## config.mk

```make
export PLATFORM = ihp-sg13g2
export DESIGN_NAME = famicom_pad_ports_flat
export DESIGN_NICKNAME = d
export VERILOG_FILES = /design/src/rtl/famicom_pad_ports_if.sv /design/src/rtl/famicom_pad_ports.sv /design/src/flat_wrapper.sv
export SDC_FILE = /design/constraint.sdc
export NUM_CORES = 1
export LEC_CHECK = 0
export BUFFER_PORTS_ARGS = -buffer_cell sg13g2_buf_2
export CAP_MARGIN = 20
export CORE_MARGIN = 20
export CORE_UTILIZATION = 47
export CTS_CLUSTER_SIZE = 4
export DETAILED_ROUTE_END_ITERATION = 7
export PLACE_DENSITY_LB_ADDON = 0.25
export SYNTH_ARGS = -nofsm -noshare
export SYNTH_HDL_FRONTEND = slang
export SYNTH_SLANG_ARGS = --single-unit
```

## constraint.sdc

```tcl
create_clock -name CLK -period 1.1 [get_ports CLK]
set_input_delay 0.165 -clock CLK [delete_from_list [all_inputs] [get_ports CLK]]
set_output_delay 0.165 -clock CLK [all_outputs]
set_load 0.005 [all_outputs]
```

## src/rtl/famicom_pad_ports_if.sv

```systemverilog
// Controller-port bus: CPU-side strobes and raw buttons in, serial data and status out.
interface famicom_pad_ports_if #(
  parameter int NUM_PORTS = 2,
  parameter int SHIFT_LEN = 8
);
  logic                           OUT0;
  logic [NUM_PORTS-1:0]           nINP;
  logic [NUM_PORTS*SHIFT_LEN-1:0] BTN;
  logic [NUM_PORTS-1:0]           SDO;
  logic [NUM_PORTS-1:0]           SDO_OE;
  logic [NUM_PORTS-1:0]           EMPTY;

  modport master (
    output OUT0, nINP, BTN,
    input  SDO, SDO_OE, EMPTY
  );

  modport slave (
    input  OUT0, nINP, BTN,
    output SDO, SDO_OE, EMPTY
  );
endinterface

```

## src/rtl/famicom_pad_ports.sv

```systemverilog
// Serial controller-port engine: per-port parallel-load shift registers with
// synchronised latch/read strobes, fill-on-shift and exhaustion flags.
module famicom_pad_ports #(
  parameter int NUM_PORTS   = 2,
  parameter int SHIFT_LEN   = 8,
  parameter bit FILL_BIT    = 1'b1,
  parameter bit INVERT_OUT  = 1'b0,
  parameter int SYNC_STAGES = 2
) (
  input  logic                 CLK,
  input  logic                 nRST,
  famicom_pad_ports_if.slave   bus
);
  localparam int NB = NUM_PORTS * SHIFT_LEN;
  localparam int CW = $clog2(SHIFT_LEN + 1);
  localparam logic [CW-1:0] CNT_MAX = CW'(SHIFT_LEN);

  logic [SYNC_STAGES-1:0]                 out0_sync_reg;
  logic [SYNC_STAGES-1:0][NUM_PORTS-1:0]  ninp_sync_reg;
  logic [SYNC_STAGES-1:0][NB-1:0]         btn_sync_reg;

  logic                 strobe_s;
  logic [NUM_PORTS-1:0] ninp_s;
  logic [NB-1:0]        btn_s;

  always_ff @(posedge CLK or negedge nRST) begin
    if (!nRST) begin
      out0_sync_reg <= '0;
      ninp_sync_reg <= '1;
      btn_sync_reg  <= '0;
    end else begin
      out0_sync_reg <= {out0_sync_reg[SYNC_STAGES-2:0], bus.OUT0};
      ninp_sync_reg <= {ninp_sync_reg[SYNC_STAGES-2:0], bus.nINP};
      btn_sync_reg  <= {btn_sync_reg[SYNC_STAGES-2:0], bus.BTN};
    end
  end

  assign strobe_s = out0_sync_reg[SYNC_STAGES-1];
  assign ninp_s   = ninp_sync_reg[SYNC_STAGES-1];
  assign btn_s    = btn_sync_reg[SYNC_STAGES-1];

  generate
    for (genvar gi = 0; gi < NUM_PORTS; gi++) begin : g_port
      logic [SHIFT_LEN-1:0] sr_reg, sr_next;
      logic [CW-1:0]        cnt_reg, cnt_next;
      logic                 ninp_d_reg;
      logic                 rise;

      assign rise = ninp_s[gi] & ~ninp_d_reg;

      // Load dominates: a read edge landing while the strobe is high is dropped.
      always_comb begin
        sr_next  = sr_reg;
        cnt_next = cnt_reg;
        if (strobe_s) begin
          sr_next  = btn_s[gi*SHIFT_LEN +: SHIFT_LEN];
          cnt_next = '0;
        end else if (rise) begin
          sr_next  = {FILL_BIT, sr_reg[SHIFT_LEN-1:1]};
          cnt_next = (cnt_reg == CNT_MAX) ? cnt_reg : cnt_reg + CW'(1);
        end
      end

      always_ff @(posedge CLK or negedge nRST) begin
        if (!nRST) begin
          sr_reg     <= '0;
          cnt_reg    <= '0;
          ninp_d_reg <= 1'b1;
        end else begin
          sr_reg     <= sr_next;
          cnt_reg    <= cnt_next;
          ninp_d_reg <= ninp_s[gi];
        end
      end

      assign bus.SDO[gi]    = sr_reg[0] ^ INVERT_OUT;
      assign bus.SDO_OE[gi] = ~ninp_s[gi];
      assign bus.EMPTY[gi]  = (cnt_reg == CNT_MAX);
    end
  endgenerate
endmodule

```

## src/flat_wrapper.sv

```systemverilog
// flat-port wrapper written by rule: the top's interface ports become plain ports
module famicom_pad_ports_flat 
#(
  parameter int NUM_PORTS   = 2,
  parameter int SHIFT_LEN   = 8,
  parameter bit FILL_BIT    = 1'b1,
  parameter bit INVERT_OUT  = 1'b0,
  parameter int SYNC_STAGES = 2
)
  (CLK, nRST, bus_OUT0, bus_nINP, bus_BTN, bus_SDO, bus_SDO_OE, bus_EMPTY);
  famicom_pad_ports_if #(.NUM_PORTS(NUM_PORTS), .SHIFT_LEN(SHIFT_LEN)) bus_i ();
  input  logic CLK;
  input  logic nRST;
  input wire logic [$bits(bus_i.OUT0)-1:0] bus_OUT0;
  input wire logic [$bits(bus_i.nINP)-1:0] bus_nINP;
  input wire logic [$bits(bus_i.BTN)-1:0] bus_BTN;
  output wire logic [$bits(bus_i.SDO)-1:0] bus_SDO;
  output wire logic [$bits(bus_i.SDO_OE)-1:0] bus_SDO_OE;
  output wire logic [$bits(bus_i.EMPTY)-1:0] bus_EMPTY;
  assign bus_i.OUT0 = bus_OUT0;
  assign bus_i.nINP = bus_nINP;
  assign bus_i.BTN = bus_BTN;
  assign bus_SDO = bus_i.SDO;
  assign bus_SDO_OE = bus_i.SDO_OE;
  assign bus_EMPTY = bus_i.EMPTY;
  famicom_pad_ports #(.NUM_PORTS(NUM_PORTS), .SHIFT_LEN(SHIFT_LEN), .FILL_BIT(FILL_BIT), .INVERT_OUT(INVERT_OUT), .SYNC_STAGES(SYNC_STAGES)) u_core (.CLK(CLK), .nRST(nRST), .bus(bus_i));
endmodule
```

Word-level counts from Yosys, hierarchy flattened
Cells that the tools add are included.
{"block": "word_totals", "reg_bits": 64, "inputBits": 21, "output_inout_bits": 6}
{"block": "classes", "add_sub_neg": 2, "eq_ne": 4, "mux": 10, "bitwise_logic": 6, "reduce_logical": 4}
{"operator": "2-to-1 mux 8 bit", "n": 4}
{"operator": "2-to-1 mux 4 bit", "n": 6}
{"operator": "adder 4 x 1 -> 4 bit, second input constant", "n": 2}
{"operator": "equality test 4 bit, second input constant", "n": 2}
{"operator": "!= test 2 x 1 -> 1 bit, second input constant", "n": 2}
{"operator": "inverter 1 bit", "n": 4}
{"operator": "AND reduction 2 bit", "n": 2}
{"operator": "nonzero test 2 bit", "n": 2}
{"operator": "bitwise AND 1 bit", "n": 2}

Longest topological paths before layout
Gate-level depths: netlist (run 1).
{"block": "logic_depth", "word_depth": 4, "depth_mapped": 6, "depth_no_buf": 4}

Worst setup path after synthesis (run 1)
No wires, ideal clock.
{"block": "synth_path", "kind": "reg-to-reg", "start": "reg u_core.g_port[0].ninp_d_reg", "end": "reg u_core.g_port[0].cnt_reg[3]", "setup_ns": 0.122, "arrival_time_ns": 0.622, "path_slack_ns": 0.356, "path_stages_with_launch": 6, "cell_sequence": "dfrbpq_1 -> nor2b_2 -> buf_8 -> nand4_1 -> xnor2_1 -> nor2_1"}
{"block": "synth_via", "elab_chain_cells": 4}
{"element": "start, declared", "line": "famicom_pad_ports.sv:46", "rtl": "logic ninp_d_reg;"}
{"element": "start signal, assigned", "line": "famicom_pad_ports.sv:72", "rtl": "ninp_d_reg <= ninp_s[gi];"}
{"element": "inverter 1 bit", "line": "famicom_pad_ports.sv:49", "rtl": "assign rise = ninp_s[gi] & ~ninp_d_reg;"}
{"element": "bitwise AND 1 bit", "line": "famicom_pad_ports.sv:49"}
{"element": "nonzero test 2 bit (no line)"}
{"element": "AND reduction 2 bit (no line)"}
{"element": "end signal, assigned", "line": "famicom_pad_ports.sv:71", "rtl": "cnt_reg <= cnt_next;"}
{"element": "end, declared", "line": "famicom_pad_ports.sv:45", "rtl": "logic [CW-1:0] cnt_reg, cnt_next;"}
Every way passes these cells.
A chain may end at the register's enable or synchronous reset.

Worst setup path after layout (run 1)
{"block": "layout_path", "start": "reg u_core.g_port[0].cnt_reg[0]", "end": "out bus_EMPTY[0]"}
{"block": "layout_via", "elab_chain_cells": 1}
{"element": "equality test 4 bit", "line": "famicom_pad_ports.sv:78", "rtl": "assign bus.EMPTY[gi] = (cnt_reg == CNT_MAX);"}
{"element": "end, declared", "line": "flat_wrapper.sv:19", "rtl": "output wire logic [$bits(bus_i.EMPTY)-1:0] bus_EMPTY;"}
Every way passes these cells.

==> run summary, run 1 <==
status = finished with violations
failing checks = fanout limit
pins over their slew limit = 0
DRT antenna net count = 0
CP required = 940 ps
Synth Instances = 162
fraction of layout cells with a size suffix above 1 = 21.8%
area share of the largest cell type after synthesis = 76.0%
flops & latches, synth = 64
DR vias = 1292
Pwr per Cell Area = 1010 nW/µm²
first-pass GRT wire length = 8100 µm
Setup-failing EPs final = 0
compound-cell area share of the yosys netlist = 5.50%
Crit. End Element = primary output
Worst VDD drop = 14700 µV
core box area = 8450 µm²
CTS tree = done
fin nets = 262
WS Path Type = register to primary output
worst slew pin tran = 222 ps
Placed Area = 4420 µm²
synthesized-area fraction occupied by xor and xnor cells = 2.46%
CTS buffer count = 17
RSZ-0062 raised after global routing = no
Area contributors post-synth = dfrbpq_1 (76%), a21oi_1 (2.9%), mux2_1 (2.6%)
Clock Path Buffers = 2
sequential share of the synthesized area = 76.0%
Yosys cell types = 19
# rows = 24
HP Class = input pin to asynchronous set/reset pin
first-pass iteration count of the detailed router = 4
htree depth = 4
worst reg2reg setup slack = 150 ps
final worst-path cycle share = 91.7%
sequential share of power = 63.3%
Tapcells = 0
Post-route DRC = 0
synthesized area = 4120 µm²
max_cap viols = 0
Net Sw Power = 716 µW
Synth Flop Type = dfrbpq_1
GRT Util Overall = 4.26%
register area = 3140 µm²
Yosys top cell by area = dfrbpq_1
initial antenna violation count = 0
crit path max fanout = 5
final WL = 4920 µm
net count after synthesis = 183
routed len/inst = 20.6 µm
Post-synth top cells = dfrbpq_1 (64), a21oi_1 (13), nand2_1 (13)
largest family of logic cells by synthesized area = simple AND/OR/NAND/NOR gates
Port Buffers = 26
via/cell ratio = 5.41
GR Overflow Total = 0
Syn Area/Cell = 25.5 µm²
area of the multi-input gates = 838 µm²
largest net degree at the start of global routing = 17
CTS Sinks = 64
placed cell count = 203
Comb power frac = 4.4%
1st-iter DRT viols = 47
count leader, synth = dfrbpq_1
number of fill cells in the layout = 415
Max Freq = 991 MHz
Skew-Pair Late Insertion Delay = 320 ps
Initial Utilization = 48.8%
Pint = 4.46 mW
routability cong. = 0.489
switching share of power = 13.8%
Root Driver = buf_4
WP data arrival = 840 ps
design area = 5140 µm²
Reg clk slew, reported paths = 30 ps
mux contribution to synthesized area = 2.64%
Die W = 134 µm
final hold vios = 0
Post-Layout Cell Count = 239
max-fanout violation count = 1
final worst clock skew = 3.52 ps
die area = 17900 µm²
fin crit period = 1010 ps
post-DP HPWL = 3490 µm
n_diodes = 0
normalized max-slew margin = 91.2%
CP Launch Type = register
Ys Warns = 1
clock power share = 32.4%
vias in the first global route = 1348
Area Overhead vs Synth = 24.6%
Final TNS setup = 0 ps
IO Pins = 27
die height = 134 µm
leakage dissipation = 246 nW
simple-gate share of the synthesized area = 9.19%
final cells by class:
class / count / share of cell area, %
sequential: 64 / 61.0
multi-input combinational: 82 / 16.3
timing repair buffer: 70 / 14.4
clock buffer: 17 / 7.62
inverter: 6 / 0.635
metal layers:
metal / global-route usage, % / wire length, µm / vias to the layer above
Metal1: - / - / 744
Metal2: 12.1 / 3020 / 540
Metal3: 5.79 / 1880 / 8
Metal4: 0 / 24 / 0
Metal5: 0 / 0 / -
layout by cell type (no fill, tap or decap), drive strengths merged:
cell type,n
inv,6
nor2b,14
dfrbpq,64
dlygate4sd3,19
xor2,4
nand2b,2
buf,68
nor3,3
a21oi,13
o21ai,12
nand3,2
nand4,2
nor2,6
nand2,13
nor4,2
xnor2,3
mux2,6
critical path, cell delays in order, from the launching register on:
cell,delay [ps]
dfrbpq_1,220
nor4_2,180
buf_2,120
cell families (layout without fill, tap and decap cells):
group | Yosys count | in the layout
AOI/OAI and AO/OA | 25 | 25
xor gates and xnor gates | 7 | 7
buffers and inverters | 16 | 93
DFF | 64 | 64
muxes | 6 | 6
and+or+nand+nor | 44 | 44
power groups by stage:
stage,sequential (mW),clock [mW],combinational [mW]
5_1_grt,3.28,1.79,0.248
2_1_floorplan,3.29,0,0.115
3_5_place_dp,3.30,0,0.185
4_1_cts,3.27,1.71,0.228
3_3_place_gp,3.29,0,0.176
6_report,3.27,1.68,0.225
worst paths after layout:
path                                                               from                                     end  cells past startpoint
worst max-delay path            u_core.g_port[0].cnt_reg[0]$_DFFE_PN0P_                            bus_EMPTY[0]                      2
worst min-delay path                                               nRST       u_core.out0_sync_reg[0]$_DFF_PN0_                      1
min in group CLK                      u_core.btn_sync_reg[14]$_DFF_PN0_              u_core.btn_s[14]$_DFF_PN0_                      0
max in group asynchronous                                          nRST  u_core.g_port[0].sr_reg[4]$_DFFE_PN0P_                      3
worst max register to register    u_core.g_port[1].ninp_d_reg$_DFF_PN1_  u_core.g_port[1].sr_reg[0]$_DFFE_PN0P_                      6
worst min register to register        u_core.btn_sync_reg[14]$_DFF_PN0_              u_core.btn_s[14]$_DFF_PN0_                      0
stage by stage:
step           setup WS, ps  utilization, %  power [mW]  hold WS, ps
3_5_place_dp            169            52.3        3.48          184
4_1_cts                24.9            60.6        5.21         31.9
2_1_floorplan           356               -        3.40          184
6_report               90.8            60.8        5.17         40.2
5_1_grt                39.2            60.8        5.32         17.8
3_3_place_gp            221            52.3        3.47          184
what timing repair did:
action                                 CTS  global route
gates resized for setup                  0             2
hold buffers                            19             0
endpoints found under the hold margin   19             0
setup endpoints to repair                0             2
setup buffers                            0             0
No activity file was read; power rests on OpenSTA's default activity.
==> inputs of run 2 (changes only) <==
REMOVE_ABC_BUFFERS = 1   (was not set)
==> run summary, run 2 (same netlist as run 1, synthesis figures left out) <==
DRT antenna net count = 0 (unchanged)
clock power share = 32.6% (+0.2 points)
HP Class = input pin to asynchronous set/reset pin
# rows = 24 (unchanged)
GRT Util Overall = 4.60% (+0.33 points)
failing checks = fanout limit
sequential share of power = 63.0% (-0.3 points)
initial antenna violation count = 0 (unchanged)
fraction of layout cells with a size suffix above 1 = 21.7% (-0.055 points)
number of fill cells in the layout = 404 (-2.7%)
core box area = 8450 µm² (unchanged)
CP Launch Type = register
final worst clock skew = 3.38 ps (-0.141 ps)
Max Freq = 963 MHz (-2.8%)
WS Path Type = register to primary output
Net Sw Power = 730 µW (+2.0%)
area of the multi-input gates = 838 µm² (unchanged)
register area = 3140 µm² (unchanged)
Die W = 134 µm (unchanged)
pre-CTS WS = 166 ps (-3.61 ps)
Setup-failing EPs final = 0 (unchanged)
Skew-Pair Late Insertion Delay = 330 ps (about the same)
CTS Sinks = 64 (unchanged)
most frequent cells in the layout = dfrbpq_1 (64), buf_2 (29), dlygate4sd3_1 (19)
IO Pins = 27 (unchanged)
Reg clk slew, reported paths = 30 ps (about the same)
Placed Area = 4390 µm² (-0.49%)
DR vias = 1324 (+2.5%)
most common cell after layout, fill and taps aside = dfrbpq_1
die height = 134 µm (unchanged)
Clock Path Buffers = 2 (unchanged)
Comb power frac = 4.4% (about the same)
CTS buffer count = 17 (unchanged)
n_diodes = 0 (unchanged)
Area Overhead vs Synth = 24.1%
Levels on crit path = 2 (unchanged)
Post-route DRC = 0 (unchanged)
Port Buffers = 26 (unchanged)
1st-iter DRT viols = 68 (+45%)
crit path launch = u_core.g_port[1].cnt_reg[0]$_DFFE_PN0P_
crit path max fanout = 6 (+1)
Pwr per Cell Area = 1010 nW/µm² (+0.71%)
fin crit period = 1040 ps (+29.2 ps)
Tot Pwr = 5.19 mW (+0.28%)
crit path buf inv count = 1 (unchanged)
Worst R2R End = u_core.g_port[1].cnt_reg[3]$_DFFE_PN0P_
Root Driver = buf_4
RSZ-0062 raised after global routing = no
Tapcells = 0 (unchanged)
Pint = 4.46 mW (about the same)
worst reg2reg setup slack = 150 ps (about the same)
pins over their slew limit = 0 (unchanged)
leakage dissipation = 250 nW (+1.5%)
htree depth = 4 (unchanged)
CTS tree = done
routability cong. = 0.486 (-0.72%)
Crit. End Element = primary output
Critical Path, Cell by Cell = nor4_2 -> buf_2
Worst VDD drop = 7520 µV (-49%)
status = finished with violations
first-pass iteration count of the detailed router = 4 (unchanged)
fin nets = 258 (-1.5%)
worst slew pin tran = 219 ps (-2.74 ps)
vias in the first global route = 1376 (+2.1%)
Critical Path Max Stage Delay = 230 ps (about the same)
die area = 17900 µm² (unchanged)
max_cap viols = 0 (unchanged)
post-DP HPWL = 3500 µm (+0.17%)
routed len/inst = 22.4 µm (+8.7%)
RR Startpoint = u_core.g_port[1].ninp_d_reg$_DFF_PN1_
R2R depth = 5 (-1)
crit path to = bus_EMPTY[1]
design area = 5120 µm² (-0.42%)
via/cell ratio = 5.63 (+4.2%)
Initial Utilization = 48.8% (unchanged)
final WL = 5260 µm (+6.8%)
normalized max-slew margin = 91.3% (+0.11 points)
final hold vios = 0 (unchanged)
switching share of power = 14.1% (+0.24 points)
WP data arrival = 870 ps (+30 ps)
GR Overflow Total = 0 (unchanged)
first-pass GRT wire length = 8440 µm (+4.2%)
CP top delay family = flip-flops
final worst-path cycle share = 94.4% (+2.7 points)
CP max-delay cell = dfrbpq_1
Final Util = 60.6% (-0.26 points)
Final Worst Setup Slack = 61.6 ps (-29.2 ps)
max-fanout violation count = 1 (unchanged)
largest net degree at the start of global routing = 17 (unchanged)
CP required = 940 ps (about the same)
Final TNS setup = 0 ps (unchanged)
## run 2: what timing repair did
action	4_1_cts	5_1_grt
setup endpoints to repair	1	1
resized for setup	1	1
hold buffers	19	0
endpoints found under the hold margin	19	0
setup buffers	0	0
## run 2: cell type report
cell class | count | share of cell area (%)
Timing Repair Buffer | 66 | 14.1
Inverter | 6 | 0.638
Multi-Input combinational cell | 82 | 16.4
Sequential cell | 64 | 61.3
Clock buffer | 17 | 7.66
## run 2: worst reg2reg max path: stages (launching register included)
cell and delay (ps):
dfrbpq_1 170, nor2b_2 170, buf_2 170, nand4_1 160, xnor2_1 120, nor2_1 50
## run 2: worst min path at each step
stage               slack (ps)                           endpoint  cells past startpoint
finish                      60  u_core.ninp_sync_reg[0]$_DFF_PN1_                      1
global route                40  u_core.ninp_sync_reg[0]$_DFF_PN1_                      1
CTS                         50  u_core.ninp_sync_reg[0]$_DFF_PN1_                      1
detailed placement         180          u_core.btn_s[2]$_DFF_PN0_                      0
global placement           180         u_core.ninp_s[1]$_DFF_PN1_                      0
floorplan                  180          u_core.btn_s[0]$_DFF_PN0_                      0
## run 2: per-layer routing
layer	GRT usage [%]	routed length (µm)	up-vias
Metal1	-	-	735
Metal2	13.0	3180	569
Metal3	6.25	1990	20
Metal4	0	95	0
Metal5	0	0	-
## run 2: power by group through the flow
stage                     registers (mW)  logic [mW]  clock network (mW)
after global routing                3.28       0.250                1.81
after floorplan                     3.29      0.0851                   0
after CTS                           3.27       0.229                1.73
final                               3.27       0.227                1.69
after global placement              3.29       0.177                   0
after detailed placement            3.30       0.187                   0
## run 2: metrics by stage
step / hold slack [ps] / instances
2_1_floorplan: 184 / 152
3_3_place_gp: 184 / 199
3_5_place_dp: 184 / 199
4_1_cts: 48.2 / 235
5_1_grt: 40.4 / 235
6_report: 57.0 / 235
==> inputs of run 3 (changes only) <==
CTS_BUF_LIST = sg13g2_buf_16   (was not set)
PLACE_DENSITY = 0.69   (was not set)
PLACE_DENSITY_LB_ADDON = not set   (was 0.25)
REMOVE_ABC_BUFFERS = not set   (was 1)
==> run summary, run 3 (same netlist as run 1, synthesis figures left out) <==
status = finished with violations
failing checks = fanout limit
Reg clk slew, reported paths = 20 ps (about the same)
CTS buffer count = 17 (unchanged)
Comb power frac = 3.0% (-1.4 points)
normalized max-slew margin = 90.5% (-0.78 points)
Post-Layout Cell Count = 218 (-7.2%)
via/cell ratio = 5.89 (+4.6%)
most frequent cells in the layout = dfrbpq_1 (64), buf_2 (32), buf_16 (17)
1st-iter DRT viols = 79 (+16%)
crit path buf inv count = 2 (+1)
initial antenna violation count = 0 (unchanged)
leakage dissipation = 251 nW (+0.39%)
Metal2 Use GR = 13.1% (+0.081 points)
switching share of power = 13.9% (-0.18 points)
GR Util Metal3 = 5.87% (-0.38 points)
crit path max fanout = 8 (+2)
first-pass GRT wire length = 8300 µm (-1.6%)
Max Freq = 993 MHz (+3.1%)
crit path launch = u_core.g_port[1].ninp_d_reg$_DFF_PN1_
CTS resizes = 0 (-1)
Final Util = 61.5% (+0.88 points)
Post-route DRC = 0 (unchanged)
clock power share = 46.2% (+14 points)
GR peak layer = Metal2
Net Sw Power = 897 µW (+23%)
Pint = 5.56 mW (+25%)
CP required = 1170 ps (+230 ps)
Clock Path Buffers = 2 (unchanged)
Skew-Pair Late Insertion Delay = 210 ps (-120 ps)
fraction of layout cells with a size suffix above 1 = 24.3% (+2.6 points)
GR Overflow Total = 0 (unchanged)
Tapcells = 0 (unchanged)
crit path to = u_core.g_port[1].sr_reg[4]$_DFFE_PN0P_
max_cap viols = 0 (unchanged)
# rows = 24 (unchanged)
Critical Path, Cell by Cell = nor2b_2 -> buf_2 -> buf_1 -> a21oi_1 -> o21ai_1
number of fill cells in the layout = 387 (-4.2%)
CP max-delay cell = dfrbpq_1
CP Launch Type = register
post-DP HPWL = 3660 µm (+4.6%)
max-fanout violation count = 1 (unchanged)
Crit. End Element = register
routed len/inst = 24.2 µm (+7.9%)
first-pass iteration count of the detailed router = 4 (unchanged)
Area Overhead vs Synth = 25.9%
Die W = 134 µm (unchanged)
core box area = 8450 µm² (unchanged)
Levels on crit path = 5 (+3)
Worst VDD drop = 7400 µV (-1.5%)
die height = 134 µm (unchanged)
largest net degree at the start of global routing = 17 (unchanged)
routability cong. = 0.519 (+6.7%)
Port Buffers = 26 (unchanged)
register area = 3140 µm² (unchanged)
htree depth = 4 (unchanged)
Critical Path Max Stage Delay = 170 ps (-60 ps)
CTS tree = done
DRT antenna net count = 0 (unchanged)
Worst R2R End = u_core.g_port[1].sr_reg[4]$_DFFE_PN0P_
Metal4 GRT Util = 0% (unchanged)
postcts setup bufs = 0 (unchanged)
final hold vios = 0 (unchanged)
n_diodes = 0 (unchanged)
fin crit period = 1010 ps (-31.5 ps)
fin nets = 241 (-6.6%)
WP data arrival = 1080 ps (+210 ps)
die area = 17900 µm² (unchanged)
Initial Utilization = 48.8% (unchanged)
vias in the first global route = 1292 (-6.1%)
final worst-path cycle share = 91.5% (-2.9 points)
sequential share of power = 50.8% (-12 points)
GRT Util Overall = 4.50% (-0.092 points)
IO Pins = 27 (unchanged)
Pwr per Cell Area = 1240 nW/µm² (+23%)
CTS Sinks = 64 (unchanged)
most common cell after layout, fill and taps aside = dfrbpq_1
WS Path Type = register to register
area of the multi-input gates = 816 µm² (-2.6%)
final WL = 5270 µm (+0.11%)
DR vias = 1285 (-2.9%)
Final TNS setup = 0 ps (unchanged)
RSZ-0062 raised after global routing = no
Fin Hold WS = 44.7 ps (-12.3 ps)
worst slew pin tran = 239 ps (+19.6 ps)
R2R depth = 5 (unchanged)
final worst clock skew = 3.42 ps (+0.0421 ps)
Setup-failing EPs final = 0 (unchanged)
pins over their slew limit = 0 (unchanged)
HP Class = input pin to register
Root Driver = buf_16
Hold-fix buffers, CTS = 0 (-19)
placed cell count = 201 (+1.0%)
CP top delay family = buffers and inverters
RR Startpoint = u_core.g_port[1].ninp_d_reg$_DFF_PN1_
worst reg2reg setup slack = 90 ps (-60 ps)
[run 3: cell count changes in the layout (fill, tap and decap cells not counted), sizes merged]
| cell | before | now |
|---|---|---|
| buf | 64 | 66 |
| dlygate4sd3 | 19 | 0 |
[run 3: worst min-delay path by stage]
stage                                      startpoint                                 to  slack (ps)  cells after the start
detailed placement  u_core.btn_sync_reg[10]$_DFF_PN0_         u_core.btn_s[10]$_DFF_PN0_         180                      0
global route                              bus_BTN[10]  u_core.btn_sync_reg[10]$_DFF_PN0_          20                      1
finish                                    bus_BTN[11]  u_core.btn_sync_reg[11]$_DFF_PN0_          40                      1
floorplan            u_core.btn_sync_reg[0]$_DFF_PN0_          u_core.btn_s[0]$_DFF_PN0_         180                      0
CTS                                       bus_BTN[11]  u_core.btn_sync_reg[11]$_DFF_PN0_          30                      1
global placement     u_core.btn_sync_reg[7]$_DFF_PN0_          u_core.btn_s[7]$_DFF_PN0_         180                      0
[run 3: layer usage]
layer   up-vias  wire length [µm]
Metal1      698                 -
Metal2      569              3220
Metal3       18              1980
Metal4        0                75
Metal5        -                 0
[run 3: power by group through the flow]
| stage | logic [mW] | registers (mW) | clock network [mW] |
|---|---|---|---|
| detailed placement | 0.192 | 3.30 | 0 |
| global route | 0.214 | 3.29 | 3.10 |
| global placement | 0.180 | 3.29 | 0 |
| finish | 0.195 | 3.28 | 2.98 |
| floorplan | 0.115 | 3.29 | 0 |
| CTS | 0.197 | 3.28 | 3.02 |
[run 3: metrics by stage]
stage / setup slack (ps) / area [µm²] / power (mW)
final: 93.1 / 5190 / 6.46
after global routing: 16.8 / 5190 / 6.60
after CTS: 88.4 / 5190 / 6.49
after detailed placement: 148 / 4420 / 3.49
after global placement: 227 / 4420 / 3.47
after floorplan: 356 / 4120 / 3.40
[run 3: area by class of cell]
cell class | count | area share [%]
multi-input cells | 82 | 15.7
clock buffers | 17 | 14.8
flip-flops and latches | 64 | 60.4
repair buffers | 49 | 8.42
inverters | 6 | 0.629
[run 3: worst reg2reg max path, stage by stage (launching register included)]
cell      delay, ps
dfrbpq_1        170
nor2b_2         170
buf_2           170
buf_1           140
a21oi_1         110
o21ai_1         110
